### src/rtl/acia_poller_if.sv
// Register-level bus between the poller and an ACIA: one address bit, read/write
// strobes, write data out and read data back one cycle after the read strobe.
interface acia_poller_if;
    logic       addr;
    logic       rd;
    logic       we;
    logic [7:0] bus_dout;
    logic [7:0] bus_din;

    modport master (
        output addr,
        output rd,
        output we,
        output bus_dout,
        input  bus_din
    );

    modport slave (
        input  addr,
        input  rd,
        input  we,
        input  bus_dout,
        output bus_din
    );
endinterface

### src/rtl/acia_poller.sv
// Polls an ACIA status register, drains received bytes into a small FIFO and
// writes one client byte per poll whenever the transmitter reports empty.
module acia_poller #(
    parameter int POLL_DIV = 16,
    parameter int RX_DEPTH = 4
) (
    input  logic          clk,
    input  logic          resetn,
    acia_poller_if.master bus,
    input  logic [7:0]    tx_data,
    input  logic          tx_valid,
    output logic          tx_ready,
    output logic [7:0]    rx_data,
    output logic          rx_valid,
    input  logic          rx_ready,
    output logic          overrun
);

    localparam int AW = $clog2(RX_DEPTH);
    localparam int CW = (POLL_DIV > 1) ? $clog2(POLL_DIV) : 1;
    localparam logic [CW-1:0] POLL_LAST = CW'(POLL_DIV - 1);
    localparam logic [CW-1:0] CNT_ONE   = CW'(1);
    localparam logic [AW:0]   PTR_ONE   = (AW + 1)'(1);

    typedef enum logic [2:0] {
        IDLE,
        STAT_RD,
        STAT_WAIT,
        DATA_RD,
        DATA_WAIT,
        DATA_WR
    } state_t;

    state_t        state, state_nxt;
    logic [CW-1:0] poll_cnt, poll_cnt_nxt;
    logic          hold_full;
    logic [7:0]    hold_data;
    logic [AW:0]   wptr, rptr;
    logic [7:0]    mem [RX_DEPTH];
    logic          fifo_full, fifo_empty;
    logic          push, pop, drop, wr_done, tx_take;

    always_ff @(posedge clk or negedge resetn) begin
        if (!resetn) begin
            state    <= IDLE;
            poll_cnt <= '0;
        end else begin
            state    <= state_nxt;
            poll_cnt <= poll_cnt_nxt;
        end
    end

    always_comb begin
        state_nxt    = state;
        poll_cnt_nxt = poll_cnt;
        push         = 1'b0;
        drop         = 1'b0;
        wr_done      = 1'b0;
        case (state)
            IDLE: begin
                if (poll_cnt == POLL_LAST) begin
                    state_nxt    = STAT_RD;
                    poll_cnt_nxt = '0;
                end else begin
                    poll_cnt_nxt = poll_cnt + CNT_ONE;
                end
            end
            STAT_RD:   state_nxt = STAT_WAIT;
            // Receive side wins so the ACIA receive register is emptied before it overruns.
            STAT_WAIT: begin
                if (bus.bus_din[0])
                    state_nxt = DATA_RD;
                else if (bus.bus_din[1] && hold_full)
                    state_nxt = DATA_WR;
                else
                    state_nxt = IDLE;
            end
            DATA_RD:   state_nxt = DATA_WAIT;
            DATA_WAIT: begin
                push      = !fifo_full;
                drop      = fifo_full;
                state_nxt = STAT_RD;
            end
            DATA_WR: begin
                wr_done   = 1'b1;
                state_nxt = STAT_RD;
            end
            default:   state_nxt = IDLE;
        endcase
    end

    assign bus.rd       = (state == STAT_RD) || (state == DATA_RD);
    assign bus.we       = (state == DATA_WR);
    assign bus.addr     = (state == DATA_RD) || (state == DATA_WR);
    assign bus.bus_dout = (state == DATA_WR) ? hold_data : 8'h00;

    assign tx_ready = !hold_full;
    assign tx_take  = tx_valid && !hold_full;

    always_ff @(posedge clk or negedge resetn) begin
        if (!resetn) begin
            hold_full <= 1'b0;
            hold_data <= 8'h00;
        end else if (tx_take) begin
            hold_full <= 1'b1;
            hold_data <= tx_data;
        end else if (wr_done) begin
            hold_full <= 1'b0;
        end
    end

    assign fifo_empty = (wptr == rptr);
    assign fifo_full  = (wptr[AW-1:0] == rptr[AW-1:0]) && (wptr[AW] != rptr[AW]);
    assign rx_valid   = !fifo_empty;
    assign rx_data    = mem[rptr[AW-1:0]];
    assign pop        = !fifo_empty && rx_ready;

    always_ff @(posedge clk) begin
        if (push)
            mem[wptr[AW-1:0]] <= bus.bus_din;
    end

    always_ff @(posedge clk or negedge resetn) begin
        if (!resetn) begin
            wptr    <= '0;
            rptr    <= '0;
            overrun <= 1'b0;
        end else begin
            if (push)
                wptr <= wptr + PTR_ONE;
            if (pop)
                rptr <= rptr + PTR_ONE;
            if (drop)
                overrun <= 1'b1;
        end
    end

endmodule

### src/flat_wrapper.sv
// flat-port wrapper written by rule: the top's interface ports become plain ports
module acia_poller_flat 
#(
    parameter int POLL_DIV = 16,
    parameter int RX_DEPTH = 4
)
  (clk, resetn, tx_data, tx_valid, tx_ready, rx_data, rx_valid, rx_ready, overrun, bus_addr, bus_rd, bus_we, bus_bus_dout, bus_bus_din);
  acia_poller_if bus_i ();
  input  logic clk;
  input  logic resetn;
  input  logic [7:0] tx_data;
  input  logic tx_valid;
  output logic tx_ready;
  output logic [7:0] rx_data;
  output logic rx_valid;
  input  logic rx_ready;
  output logic overrun;
  output wire logic [$bits(bus_i.addr)-1:0] bus_addr;
  output wire logic [$bits(bus_i.rd)-1:0] bus_rd;
  output wire logic [$bits(bus_i.we)-1:0] bus_we;
  output wire logic [$bits(bus_i.bus_dout)-1:0] bus_bus_dout;
  input wire logic [$bits(bus_i.bus_din)-1:0] bus_bus_din;
  assign bus_addr = bus_i.addr;
  assign bus_rd = bus_i.rd;
  assign bus_we = bus_i.we;
  assign bus_bus_dout = bus_i.bus_dout;
  assign bus_i.bus_din = bus_bus_din;
  acia_poller #(.POLL_DIV(POLL_DIV), .RX_DEPTH(RX_DEPTH)) u_core (.clk(clk), .resetn(resetn), .bus(bus_i), .tx_data(tx_data), .tx_valid(tx_valid), .tx_ready(tx_ready), .rx_data(rx_data), .rx_valid(rx_valid), .rx_ready(rx_ready), .overrun(overrun));
endmodule
### config.mk
export PLATFORM = ihp-sg13g2
export DESIGN_NAME = acia_poller_flat
export DESIGN_NICKNAME = d
export VERILOG_FILES = /design/src/rtl/acia_poller_if.sv /design/src/rtl/acia_poller.sv /design/src/flat_wrapper.sv
export SDC_FILE = /design/constraint.sdc
export NUM_CORES = 1
export LEC_CHECK = 0
export CORE_ASPECT_RATIO = 0.9
export CORE_MARGIN = 18
export CORE_UTILIZATION = 40
export DETAILED_ROUTE_END_ITERATION = 8
export DONT_BUFFER_PORTS = 1
export GPL_TIMING_DRIVEN = 1
export HOLD_SLACK_MARGIN = 0.06
export RECOVER_POWER = 25
export SYNTH_ARGS = -nofsm -noshare
export SYNTH_HDL_FRONTEND = slang
export SYNTH_SLANG_ARGS = --single-unit
### constraint.sdc
create_clock -name clk -period 3 [get_ports clk]
set_input_delay 0.45 -clock clk [delete_from_list [all_inputs] [get_ports clk]]
set_output_delay 0.45 -clock clk [all_outputs]
set_load 0.005 [all_outputs]
### ihp-sg13g2_excerpts/config.mk
# From ihp-sg13g2/config.mk (excerpt)
# The design's config.mk overrides what is set with ?=.
export DONT_USE_CELLS += \
sg13g2_lgcp_1 \
sg13g2_sighold \
sg13g2_slgcp_1 \
sg13g2_dfrbp_2
export IO_PLACER_V ?= Metal2
export IO_PLACER_H ?= Metal3
export CORE_MARGIN ?= 17.5
export PLACE_DENSITY ?= 0.65
export MIN_ROUTING_LAYER    ?= Metal2
export MAX_ROUTING_LAYER    ?= Metal5
### ihp-sg13g2_excerpts/tech.lef
# From ihp-sg13g2/lef/sg13g2_tech.lef (excerpt)
LAYER Metal2
  TYPE ROUTING ;
  DIRECTION VERTICAL ;
  PITCH 0.48 ;
  WIDTH 0.20 ;
END Metal2
LAYER Metal3
  TYPE ROUTING ;
  DIRECTION HORIZONTAL ;
  PITCH 0.42 ;
  WIDTH 0.20 ;
END Metal3
LAYER Metal4
  TYPE ROUTING ;
  DIRECTION VERTICAL ;
  PITCH 0.48 ;
  WIDTH 0.20 ;
END Metal4
LAYER Metal5
  TYPE ROUTING ;
  DIRECTION HORIZONTAL ;
  PITCH 0.42 ;
  WIDTH 0.20 ;
END Metal5
# From ihp-sg13g2/lef/sg13g2_stdcell.lef (excerpt)
SITE CoreSite
  CLASS CORE ;
  SIZE 0.48 BY 3.78 ;
END CoreSite
### ihp-sg13g2_excerpts/setRC.tcl
# From ihp-sg13g2/setRC.tcl (excerpt)
# Resistance in kohm and capacitance in pF, per um of wire. Final timing uses extracted values instead.
set_layer_rc -layer Metal2 -resistance 2.53519E-03 -capacitance 1.69121E-04
set_layer_rc -layer Metal3 -resistance 1.54329E-03 -capacitance 1.82832E-04
set_layer_rc -layer Metal4 -resistance 6.31424E-04 -capacitance 1.66454E-04
set_layer_rc -layer Metal5 -resistance 6.84051E-04 -capacitance 8.57431E-05
set_wire_rc -signal -resistance 2.07259E-03 -capacitance 1.73072E-04
set_wire_rc -clock -resistance 2.48603E-03 -capacitance 1.44812E-04
### ihp-sg13g2_excerpts/cells.lib
/* Excerpt of the cell library that the flow read, with its values unchanged. Cells: for some kinds
   of gate, the type with the most total area after synthesis (run 1). It also covers part of the
   worst setup path after layout (run 1). Delay tables are given for some arcs of that path. Other
   cells, attributes and tables are omitted. */
/* ihp-sg13g2/lib/sg13g2_stdcell_typ_1p20V_25C.lib */
library (sg13g2_stdcell_typ_1p20V_25C) {
  delay_model : table_lookup;
  capacitive_load_unit (1,pf);
  leakage_power_unit : "1pW";
  time_unit : "1ns";
  voltage_unit : "1V";
  nom_temperature : 25;
  nom_voltage : 1.2;
  operating_conditions (sg13g2_stdcell_typ_1p20V_25C) {
    process : 1;
    temperature : 25;
    voltage : 1.2;
  }
  lu_table_template (TIMING_DELAY_7x7ds1) {
    variable_1 : input_net_transition;
    variable_2 : total_output_net_capacitance;
  }
  cell (sg13g2_buf_1) {
    area : 7.2576;
    pin (X) {
      direction : "output";
      function : "A";
      timing () {
        related_pin : "A";
        timing_sense : positive_unate;
        timing_type : combinational;
        cell_rise (TIMING_DELAY_7x7ds1) {
          index_1 ("0.0186, 0.0966, 0.174, 0.3294, 0.6408, 1.263, 2.5074");
          index_2 ("0.001, 0.0234, 0.039, 0.0648, 0.108, 0.18, 0.3");
          values ( \
            "0.0497009, 0.115315, 0.158891, 0.230819, 0.350969, 0.551218, 0.884669", \
            "0.0829743, 0.149228, 0.192875, 0.26469, 0.385024, 0.585176, 0.91895", \
            "0.103788, 0.170779, 0.214343, 0.286279, 0.406452, 0.606907, 0.940268", \
            "0.132908, 0.202704, 0.246186, 0.317797, 0.437829, 0.63809, 0.971759", \
            "0.172056, 0.249008, 0.292117, 0.363637, 0.483223, 0.683356, 1.01661", \
            "0.224761, 0.315172, 0.358203, 0.429152, 0.5489, 0.747993, 1.08054", \
            "0.295565, 0.406667, 0.45348, 0.525325, 0.64542, 0.845755, 1.1786" \
          );
        }
      }
    }
    pin (A) {
      direction : "input";
      capacitance : 0.00226339;
    }
  }
  cell (sg13g2_dfrbpq_1) {
    area : 48.9888;
    cell_leakage_power : 510.516;
    pin (Q) {
      direction : "output";
      function : "IQ";
      timing () {
        related_pin : "CLK";
        timing_sense : non_unate;
        timing_type : rising_edge;
        cell_rise (TIMING_DELAY_7x7ds1) {
          index_1 ("0.0186, 0.0966, 0.174, 0.3294, 0.6408, 1.263, 2.5074");
          index_2 ("0.001, 0.0234, 0.039, 0.0648, 0.108, 0.18, 0.3");
          values ( \
            "0.156312, 0.221556, 0.264872, 0.336742, 0.456284, 0.655461, 0.98727", \
            "0.193883, 0.259702, 0.303134, 0.374646, 0.494267, 0.693571, 1.02603", \
            "0.219552, 0.28525, 0.328671, 0.400172, 0.519756, 0.718981, 1.05283", \
            "0.258003, 0.323679, 0.367198, 0.438686, 0.558207, 0.75734, 1.0894", \
            "0.313349, 0.378983, 0.422406, 0.494019, 0.613563, 0.812697, 1.14462", \
            "0.389671, 0.455303, 0.498808, 0.570266, 0.689911, 0.889149, 1.22102", \
            "0.492522, 0.55849, 0.601935, 0.673454, 0.793027, 0.992345, 1.32417" \
          );
        }
      }
    }
    pin (CLK) {
      direction : "input";
      capacitance : 0.00276968;
    }
    pin (D) {
      direction : "input";
      capacitance : 0.00141962;
    }
    pin (RESET_B) {
      direction : "input";
      capacitance : 0.00508666;
    }
    ff (IQ,IQN) {
      clear : "RESET_B'";
      clocked_on : "CLK";
      next_state : "D";
    }
  }
  cell (sg13g2_mux2_1) {
    area : 18.144;
    cell_leakage_power : 246.339;
    pin (X) {
      direction : "output";
      function : "(!S*A0)+(S*A1)";
    }
    pin (A0) {
      direction : "input";
      capacitance : 0.00278055;
    }
    pin (A1) {
      direction : "input";
      capacitance : 0.00288461;
    }
    pin (S) {
      direction : "input";
      capacitance : 0.00505031;
    }
  }
  cell (sg13g2_xnor2_1) {
    area : 14.5152;
    cell_leakage_power : 194.767;
    pin (Y) {
      direction : "output";
      function : "!(A^B)";
    }
    pin (A) {
      direction : "input";
      capacitance : 0.00562179;
    }
    pin (B) {
      direction : "input";
      capacitance : 0.00508831;
    }
  }
}
; ---- Word level (Yosys, flattened, before mapping)
; Memories as Yosys holds them, arrays and structs flattened.
; Cells that the tools add are included.
[totals]
regBits = 23
latch_bits = 0
mem_bits_rw = 32
romBits = 0
out_inout_bits = 22
word_cells = 46
memories = 1
[classes]
addsub = 3
mul = 0
div_mod_pow = 0
order_cmp = 0
eq_ne = 10
n_shift = 0
muxes = 13
bitwise = 0
reduce_logical = 12
[mem_list]
columns = memory, depth, width, rd, rd_ports_with_merged_regs, wr, line_no
row1 = u_core.mem, 4, 8, 1, 0, 1, acia_poller.sv:39  ; logic [7:0] mem [RX_DEPTH];
[ops]
columns = op, n
row1 = $pmux W3 S5, 1
row2 = $mux W3, 3
row3 = $mux W8, 1
row4 = $mux W1, 7
row5 = $add A3 B1 Y3 const B, 2
row6 = $eq A3 B2 Y1 const B, 2
row7 = $eq A3 B3 Y1 const B, 2
row8 = $add A4 B1 Y4 const B, 1
row9 = $eq A4 B4 Y1 const B, 1
row10 = $logic_and A1 B1 Y1, 4
row11 = $mux W4, 1
row12 = $eq A3 B1 Y1 const B, 1
row13 = $eq A3 B3 Y1, 1
row14 = $logic_not A1 Y1, 3
row15 = $logic_not A3 Y1, 1
row16 = $eq A2 B2 Y1, 1
row17 = $logic_or A1 B1 Y1, 2
row18 = $ne A2 B1 Y1 const B, 1
row19 = $reduce_bool A2 Y1, 1
row20 = $reduce_or A2 Y1, 1
row21 = $ne A1 B1 Y1, 1

; ---- Depth between registers and ports, before layout
; Gate-level depths: netlist (run 1).
[depth]
word_depth = 6
depth_mapped = 6

; ---- Least setup slack after synthesis (run 1)
; OpenSTA, ideal clock, no wires.
[synth_timing]
path_type = register to output
startpoint = reg u_core.rptr[0]
endpoint = out rx_data[0]
arrival_ns = 0.654
t_required_ns = 2.550
path_slack_ns = 1.896
path_stages_with_launch = 3
path_buffers = 1
path_cell_list = dfrbpq_1 buf_2 mux4_1
[synth_via]
elab_chain_cells = 1
[synth_rtl]
columns = element, line_no
row1 = start: declaration, acia_poller.sv:38  ; logic [AW:0] wptr, rptr;
row2 = start signal: assignment, acia_poller.sv:132  ; rptr <= rptr + PTR_ONE;
row3 = $mem_v2 Z4 W8, n/a
row4 = end: declaration, flat_wrapper.sv:14  ; output logic [7:0] rx_data;
; Every way passes these cells.

; ---- Worst setup path in the final report (run 1)
; Same ends and word-level chain as after synthesis.

; ---- Use of the excerpt's cells after synthesis (run 1)
[synth_cells_by_type]
columns = cell_type, n, area_um2
row1 = dfrbpq_1, 55, 2694.4
row2 = mux2_1, 40, 725.8
row3 = xnor2_1, 12, 174.2
row4 = buf_1, 2, 14.5
row5 = types not in the excerpt (20), 65, 852.8
row6 = all cells, 174, 4461.6

; ---- Slew, load and delay along the final worst setup path (run 1)
; Extracted parasitics: loads include the wires, and delays are computed at the effective capacitance, not at the whole load.
[layout_launch]
path_type = register to output
launch_clk_at_ns = 0.2366
[layout_arcs]
columns = cell_type, arc, edges, input_wire_delay_ns, input_slew_ns, output_load_pF, arc_delay_ns
row1 = dfrbpq_1, CLK to Q, rise to rise, 0.0000, 0.0518, 0.0242, 0.2400
row2 = buf_1, A to X, rise to rise, 0.0002, 0.1044, 0.1026, 0.3713
row3 = mux4_1, S0 to X, rise to fall, 0.0006, 0.4192, 0.0149, 0.3626
[layout_path_end]
arrival_ns = 1.2118
t_required_ns = 2.5500
path_slack_ns = 1.3382

==> impl_metrics.tcl, run 1 <==
set metrics [dict create \
    status "complete, no violations" \
    cts_buffer_depth 2 \
    cp-end-kind "primary output" \
    vias 1300 \
    numPortBuffers 0 \
    crit_path_cell_trace "buf_1, mux4_1" \
    die-area_sq_mm 0.0201 \
    avgSynthCellArea_sq_um 25.6 \
    synthDistinctLibCells 24 \
    crit_arrival_ns 1.21 \
    die-width_um 147 \
    drv_fanout 0 \
    preCtsSetupSlack_ns 1.41 \
    rows 26 \
    ys_ff_latch 55 \
    synth_ff_type "dfrbpq_1" \
    antenna_cells 0 \
    yosysWarnings 1 \
    final_nets 233 \
    ant_nets 0 \
    period_needed_ns 1.66 \
    required_ns 2.55 \
    drc 0 \
    multi_input_area_sq_mm 0.00164 \
    initial_core_util_pct 40.9 \
    grt_overflow 0 \
    grt_max_degree 24 \
    place_inst 202 \
    cp_max_fo 8 \
    cts_buffers 9 \
    path_class "reg -> out" \
    cts_hold_buf 0 \
    place.gp.congestion 0.472 \
    skew_ns 0.00524 \
    max_freq_mhz 602 \
    use_metal4_pct 0 \
    clk_pin_slew_ns 0.05 \
    clock_latency_ns 0.24 \
    num_tap_cells 0 \
    grt_pass1_vias 1450 \
    synth_common_cells "55 x dfrbpq_1, 40 x mux2_1, 12 x xnor2_1" \
    drive_gt1_share_pct 5.66 \
    synth.most_common_cell "dfrbpq_1" \
    finish.utilization_pct 43.7 \
    rsz0062_at_grt "false" \
    finalSetupViolCount 0 \
    slew_viol_final 0 \
    ioPinCount 42 \
    max_slew_margin_pct 71.0 \
    metal2_usage_pct 11.1 \
    worst_slack_ns 1.34 \
    coreArea_sq_mm 0.0109 \
    critPathMaxStageDelay_ns 0.37 \
    hold_viol 0 \
    cts_tree "done" \
    cts_root_buf "buf_4" \
    synth_seq_area_share_pct 60.4 \
    grt_pass1_wl_um 9740 \
    busiest_layer "Metal2" \
    grt_usage_pct 4.61 \
    use_metal3_pct 7.74 \
    hold_path.class "reg -> reg" \
    drt-vias-per-instance 6.13 \
    cts_resized 0 \
    antenna_found_initial 0 \
    tightest_slew_ns 0.727 \
    first_iter_violations 86 \
    dr.pass1.iters 4 \
    min_period_over_period_pct 55.4 \
    cts_sinks 55 \
    syn_area_sq_mm 0.00446 \
    finalSetupTns_ns 0 \
    critPathLaunchType "flop" \
    synth_area_leaders "dfrbpq_1 60%, mux2_1 16%, mux4_1 6.8%" \
    p_leak_uw 0.408 \
    die_y_um 136 \
    yosys.area.top_type_share_pct 60.4 \
    seq_area_sq_mm 0.00269 \
    worst_path_max_delay_cell "buf_1" \
    cts_max_level 3 \
    cts_setup_buffers 0 \
    fill_cells 634 \
    area_delta_synth_final_pct 6.75 \
    power_uw 2350 \
    drt-wirelength-per-cell_um 30.3 \
    p_per_area_mw_per_mm2 494 \
    max-cap-violations 0 \
    synth_cells 174 \
    yosys.area.top_type "dfrbpq_1" \
    hpwl_um 4750 \
    instances_no_fill 212 \
    ir_worst_vdd_mv 3.34 \
    wl_um 6420 \
]
sequential cells by signal, summed over array words and instances, names as in the netlist:
register          count
u_core.overrun        1
u_core.rptr           3
u_core.hold_data      8
u_core.state          3
u_core.hold_full      1
u_core.wptr           3
u_core.poll_cnt       4
u_core.mem           32
through the flow:
step                hold slack (ns)  instance area, sq um
global route                  0.292                  4760
global placement              0.278                  4630
finish                        0.289                  4760
floorplan                     0.261                  4690
CTS                           0.291                  4760
detailed placement            0.277                  4630
where the power goes:
group | switching [uW] | total (uW) | internal (uW)
Clock | 152 | 264 | 112
Sequential | 134 | 1560 | 1430
Combinational | 191 | 524 | 333
worst paths after layout:
path                                                     start                               to  slack, ns  depth (start not counted)
worst max-delay path                u_core.rptr[0]$_DFFE_PN0P_                       rx_data[0]       1.34                          2
worst min-delay path            u_core.poll_cnt[3]$_DFFE_PN0P_   u_core.poll_cnt[3]$_DFFE_PN0P_       0.29                          1
worst max register to register     u_core.state[1]$_DFFE_PN0P_       u_core.mem[1][5]$_DFFE_PP_       1.45                          4
worst min register to register  u_core.poll_cnt[3]$_DFFE_PN0P_   u_core.poll_cnt[3]$_DFFE_PN0P_       0.29                          1
max in group asynchronous                               resetn  u_core.hold_data[7]$_DFFE_PN0P_       2.66                          0
min in group asynchronous                               resetn       u_core.rptr[0]$_DFFE_PN0P_       0.31                          0
cell type report:
type	count	share of cell area (%)
clock buffer	9	2.74
clock inverter	1	0.114
inverter	4	0.457
multi-input combinational	106	34.5
sequential	55	56.6
tie	32	4.88
timing repair buffer	5	0.762
placed cells by master (no fill, tap or decap), drive strengths merged:
master | netlist | layout
nand4 | 7 | 7
mux2 | 40 | 40
or2 | 1 | 1
mux4 | 8 | 8
buf | 8 | 14
nand2b | 5 | 5
inv | 4 | 5
xor2 | 1 | 1
tiehi | 1 | 32
nand3b | 2 | 2
nor2b | 1 | 1
nand2 | 4 | 4
dfrbpq | 55 | 55
xnor2 | 12 | 12
nand3 | 5 | 5
a21oi | 4 | 4
nor3 | 1 | 1
and2 | 8 | 8
o21ai | 1 | 1
nor2 | 6 | 6
kinds of logic after synthesis:
kind of cell	count (synthesis)	share of synthesized area [%]
AND/OR/NAND/NOR	40	8.46
multiplexers	48	23.1
XOR/XNOR	13	4.23
other	1	0.163
buffers and inverters	12	2.64
flip-flops	55	60.4
AO/OA/AOI/OAI	5	1.02
metal layers:
| layer | wire length, um | part of all wire [%] |
|---|---|---|
| Metal3 | 3120 | 49 |
| Metal2 | 3300 | 51 |
| Metal4 | 0 | 0 |
| Metal5 | 0 | 0 |
critical path: cells and delay by family, from the launching register on:
family | cells | cell delay [ns]
buffers and inverters | 1 | 0.37
muxes | 1 | 0.36
DFF | 1 | 0.24
Note: power is estimated with default switching activity, not from simulation.
==> run 2, diff against run 1 <==
==> constraint.sdc (replaced) <==
create_clock -name clk -period 1.4 [get_ports clk]
set_input_delay 0.21 -clock clk [delete_from_list [all_inputs] [get_ports clk]]
set_output_delay 0.21 -clock clk [all_outputs]
set_load 0.005 [all_outputs]
==> impl_metrics.tcl, run 2 (synthesis results as in run 1) <==
set metrics [dict create \
    status "complete, no violations" \
    max-cap-violations 0 \
    cts_buffer_depth 2 \
    crit_arrival_ns 1.05 \
    cts_tree "done" \
    ioPinCount 42 \
    rsz0062_at_grt "false" \
    finish.utilization_pct 44.9 \
    initial_core_util_pct 40.9 \
    reg2reg_depth 5 \
    area_delta_synth_final_pct 9.72 \
    first_iter_violations 50 \
    grt_pass1_vias 1476 \
    path_class "reg -> out" \
    p_leak_uw 0.399 \
    antenna_found_initial 0 \
    coreArea_sq_mm 0.0109 \
    grt_pass1_wl_um 10100 \
    hpwl_um 4970 \
    cts_root_buf "buf_4" \
    wl_um 6800 \
    min_period_over_period_pct 89.6 \
    critPathLaunchType "flop" \
    ir_worst_vdd_mv 5.94 \
    die-width_um 147 \
    hold_path.class "in -> async" \
    drt-wirelength-per-cell_um 30.2 \
    final_nets 246 \
    largest_reg_flops 32 \
    cts_max_level 3 \
    p_per_area_mw_per_mm2 1040 \
    die_y_um 136 \
    ant_nets 0 \
    final_cell_mix "55 x dfrbpq_1, 40 x mux2_1, 32 x tiehi" \
    grt_overflow 0 \
    cts_buffers 9 \
    clock_latency_ns 0.23 \
    finalSetupTns_ns 0 \
    instances_no_fill 225 \
    cp_max_fo 7 \
    timing.critical_path.from "u_core.rptr[0]$_DFFE_PN0P_" \
    vias 1340 \
    layout_commonest_cell "dfrbpq_1" \
    timing.reg2reg.setup_slack_ns 0.19 \
    period_needed_ns 1.26 \
    slew_viol_final 0 \
    drive_gt1_share_pct 6.67 \
    hold_viol 0 \
    finalSetupViolCount 0 \
    max_slew_margin_pct 88.0 \
    clk_pin_slew_ns 0.05 \
    cp-end-kind "primary output" \
    rows 26 \
    fill_cells 635 \
    place.gp.congestion 0.473 \
    grt_usage_pct 4.84 \
    drv_fanout 0 \
    max_freq_mhz 797 \
    tightest_slew_ns 0.301 \
    numPortBuffers 0 \
    grt_max_degree 24 \
    endpoint "rx_data[5]" \
    skew_ns 0.00374 \
    place_inst 210 \
    dr.pass1.iters 4 \
    reg2reg_from "u_core.state[1]$_DFFE_PN0P_" \
    num_tap_cells 0 \
    drc 0 \
    antenna_cells 0 \
    drt-vias-per-instance 5.96 \
    required_ns 1.19 \
    r2r-end "u_core.mem[3][7]$_DFFE_PP_" \
    die-area_sq_mm 0.0201 \
    cts_sinks 55 \
]
## run 2: cell types whose count changed in the layout (fill, tap and decap cells not counted)
cell,before,now
buf_4,9,10
buf_2,0,2
dlygate4sd3_1,0,3
buf_1,5,12
## run 2: cell type report
class	count	area, sq um	area share, %
Sequential cell	55	2690	55.0
Multi-Input combinational cell	106	1640	33.5
Tie cell	32	232	4.74
Timing Repair Buffer	18	169	3.45
Inverter	4	21.8	0.445
Clock inverter	1	5.44	0.111
Clock buffer	9	131	2.67
## run 2: per-stage QoR
step	setup slack [ns]	cell area [sq um]	total power [uW]	hold slack [ns]
after floorplan	0.425	4690	4290	0.261
after global placement	0.150	4680	4540	0.276
after detailed placement	0.0877	4680	4560	0.280
after CTS	0.0563	4820	5130	0.0728
after global routing	0.0230	4900	5370	0.0505
final	0.145	4900	5090	0.0720
## run 2: power by group
group	total [uW]	internal, uW	switching, uW
Combinational	1210	752	455
Clock	558	239	319
Sequential	3330	3060	264
Total	5090	4050	1040
## run 2: critical path: stages, from the launching register on
cell and delay [ns]:
dfrbpq_1 0.21, buf_1 0.27, mux4_1 0.33
## run 2: worst min-delay path by stage
stage                              startpoint                             end  slack (ns)  depth (start not counted)
2_1_floorplan  u_core.poll_cnt[3]$_DFFE_PN0P_  u_core.poll_cnt[3]$_DFFE_PN0P_        0.26                          1
3_3_place_gp   u_core.poll_cnt[3]$_DFFE_PN0P_  u_core.poll_cnt[3]$_DFFE_PN0P_        0.28                          1
3_5_place_dp   u_core.poll_cnt[3]$_DFFE_PN0P_  u_core.poll_cnt[3]$_DFFE_PN0P_        0.28                          1
4_1_cts                                resetn  u_core.poll_cnt[3]$_DFFE_PN0P_        0.07                          0
5_1_grt                                resetn     u_core.state[1]$_DFFE_PN0P_        0.05                          0
6_report                               resetn     u_core.state[1]$_DFFE_PN0P_        0.07                          0
## run 2: timing repair
| item | CTS | global route |
|---|---|---|
| hold buffers | 0 | 3 |
| hold endpoints to repair | 0 | 1 |
| setup buffers | 0 | 2 |
| setup endpoints to repair | 0 | 29 |
| gates resized for setup | 0 | 2 |
## run 2: routing by layer
metal	wire [um]	part of all wire, %	track usage (%)
Metal5	0	0	0
Metal2	3570	53	11.7
Metal4	27	0.40	0
Metal3	3200	47	8.14
==> run 3, diff against run 2 <==
--- a/config.mk
+++ b/config.mk
@@ -12,6 +12,7 @@
 export DONT_BUFFER_PORTS = 1
 export GPL_TIMING_DRIVEN = 1
 export HOLD_SLACK_MARGIN = 0.06
+export PLACE_DENSITY = 0.67
 export RECOVER_POWER = 25
 export SYNTH_ARGS = -nofsm -noshare
 export SYNTH_HDL_FRONTEND = slang
==> impl_metrics.tcl, run 3 (synthesis results as in run 1) <==
set metrics [dict create \
    status "finished with violations" \
    violations "fanout limit" \
    hpwl_um 5030 \
    die-width_um 147 \
    grt_max_degree 24 \
    grt_pass1_vias 1467 \
    wl_um 6640 \
    timing.reg2reg.setup_slack_ns 0.18 \
    max_slew_margin_pct 85.4 \
    antenna_cells 0 \
    cts_sinks 55 \
    fill_cells 628 \
    crit_arrival_ns 1.04 \
    critPathMaxStageDelay_ns 0.33 \
    final_cell_mix "55 x dfrbpq_1, 40 x mux2_1, 32 x tiehi" \
    die-area_sq_mm 0.0201 \
    grt_pass1_wl_um 10000 \
    crit_buf_inv 1 \
    antenna_found_initial 0 \
    holdPathEnd "u_core.state[2]$_DFFE_PN0P_" \
    tightest_slew_ns 0.366 \
    drt-vias-per-instance 6.01 \
    initial_core_util_pct 40.9 \
    max-cap-violations 0 \
    slew_viol_final 0 \
    cts_setup_buffers 0 \
    grt_usage_pct 4.75 \
    ir_worst_vdd_mv 12.7 \
    hold_path.class "in -> reg" \
    cp_max_fo 7 \
    critPathLaunchType "flop" \
    ioPinCount 42 \
    cts_buffers 9 \
    hold_viol 0 \
    cts_buffer_depth 2 \
    timing.critical_path.from "u_core.rptr[0]$_DFFE_PN0P_" \
    cts_root_buf "buf_4" \
    dr.pass1.iters 4 \
    skew_ns 0.00233 \
    coreArea_sq_mm 0.0109 \
    rows 26 \
    worst_path_max_delay_cell "mux4_1" \
    finish.utilization_pct 44.8 \
    cts_resized 0 \
    required_ns 1.19 \
    min_delay_path_depth 2 \
    r2r-end "u_core.mem[1][3]$_DFFE_PP_" \
    final_nets 247 \
    period_needed_ns 1.25 \
    drv_fanout 2 \
    drc 0 \
    p_leak_uw 0.402 \
    first_iter_violations 61 \
    num_tap_cells 0 \
    reg2reg_from "u_core.wptr[1]$_DFFE_PN0P_" \
    reg2reg_depth 5 \
    drive_gt1_share_pct 5.75 \
    cts_max_level 3 \
    multi_input_area_sq_mm 0.00164 \
    grt_overflow 0 \
    crit_path_cell_trace "buf_1, mux4_1" \
    clock_latency_ns 0.23 \
    seq_area_sq_mm 0.00269 \
    critical-path-top-delay-family "multiplexers" \
    timing.hold.ws_ns 0.0913 \
    largest_reg_flops 32 \
    max_freq_mhz 801 \
    cp-end-kind "primary output" \
    die_y_um 136 \
    area_delta_synth_final_pct 9.48 \
    finalSetupTns_ns 0 \
    p_per_area_mw_per_mm2 1040 \
    cts_tree "done" \
    ant_nets 0 \
    finalSetupViolCount 0 \
    path_class "reg -> out" \
    rsz0062_at_grt "false" \
    place.gp.congestion 0.470 \
    drt-wirelength-per-cell_um 29.4 \
    hold_path.startpoint "bus_bus_din[1]" \
    layout_commonest_cell "dfrbpq_1" \
    numPortBuffers 0 \
    vias 1358 \
    clk_pin_slew_ns 0.05 \
    min_period_over_period_pct 89.1 \
]
## run 3: cell type report
cell class,instances,area share (%)
inverters,4,0.446
clock buffers,9,2.67
multi-input cells,106,33.6
repair buffers,19,3.23
tie cells,32,4.75
clock inverters,1,0.111
flip-flops and latches,55,55.2
## run 3: worst max-delay path by stage
| stage | endpoint | slack, ns | depth (start not counted) |
|---|---|---|---|
| final | rx_data[6] | 0.15 | 2 |
| after global routing | u_core.mem[1][3]$_DFFE_PP_ | 0.04 | 5 |
| after CTS | bus_bus_dout[4] | 0.12 | 4 |
| after detailed placement | u_core.mem[1][6]$_DFFE_PP_ | 0.20 | 5 |
| after global placement | u_core.mem[1][3]$_DFFE_PP_ | 0.25 | 5 |
| after floorplan | u_core.mem[3][0]$_DFFE_PP_ | 0.42 | 6 |
## run 3: per-stage QoR
stage	std cells	total power [uW]	cell area (sq um)	worst slack, ns
final	226	5080	4880	0.152
after global routing	226	5350	4880	0.0437
after CTS	224	5130	4850	0.122
after detailed placement	214	4570	4720	0.204
after global placement	214	4550	4720	0.249
after floorplan	205	4290	4690	0.425
## run 3: power by group
part | total [uW] | internal, uW | switching, uW
Combinational | 1190 | 736 | 457
Sequential | 3320 | 3060 | 260
Clock | 562 | 239 | 322
Total | 5080 | 4040 | 1040
## run 3: repair_timing
action                     in CTS  in global routing
setup endpoints to repair       0                  0
hold buffers                    0                  2
hold endpoints to repair        0                 13
## run 3: metal layers
metal,up-vias,global-route usage [%],share of wire [%],routed length [um]
Metal1,740,-,-,-
Metal2,609,11.6,52,3450
Metal3,9,7.91,47,3140
Metal4,0,0,0.81,54
Metal5,-,0,0,0
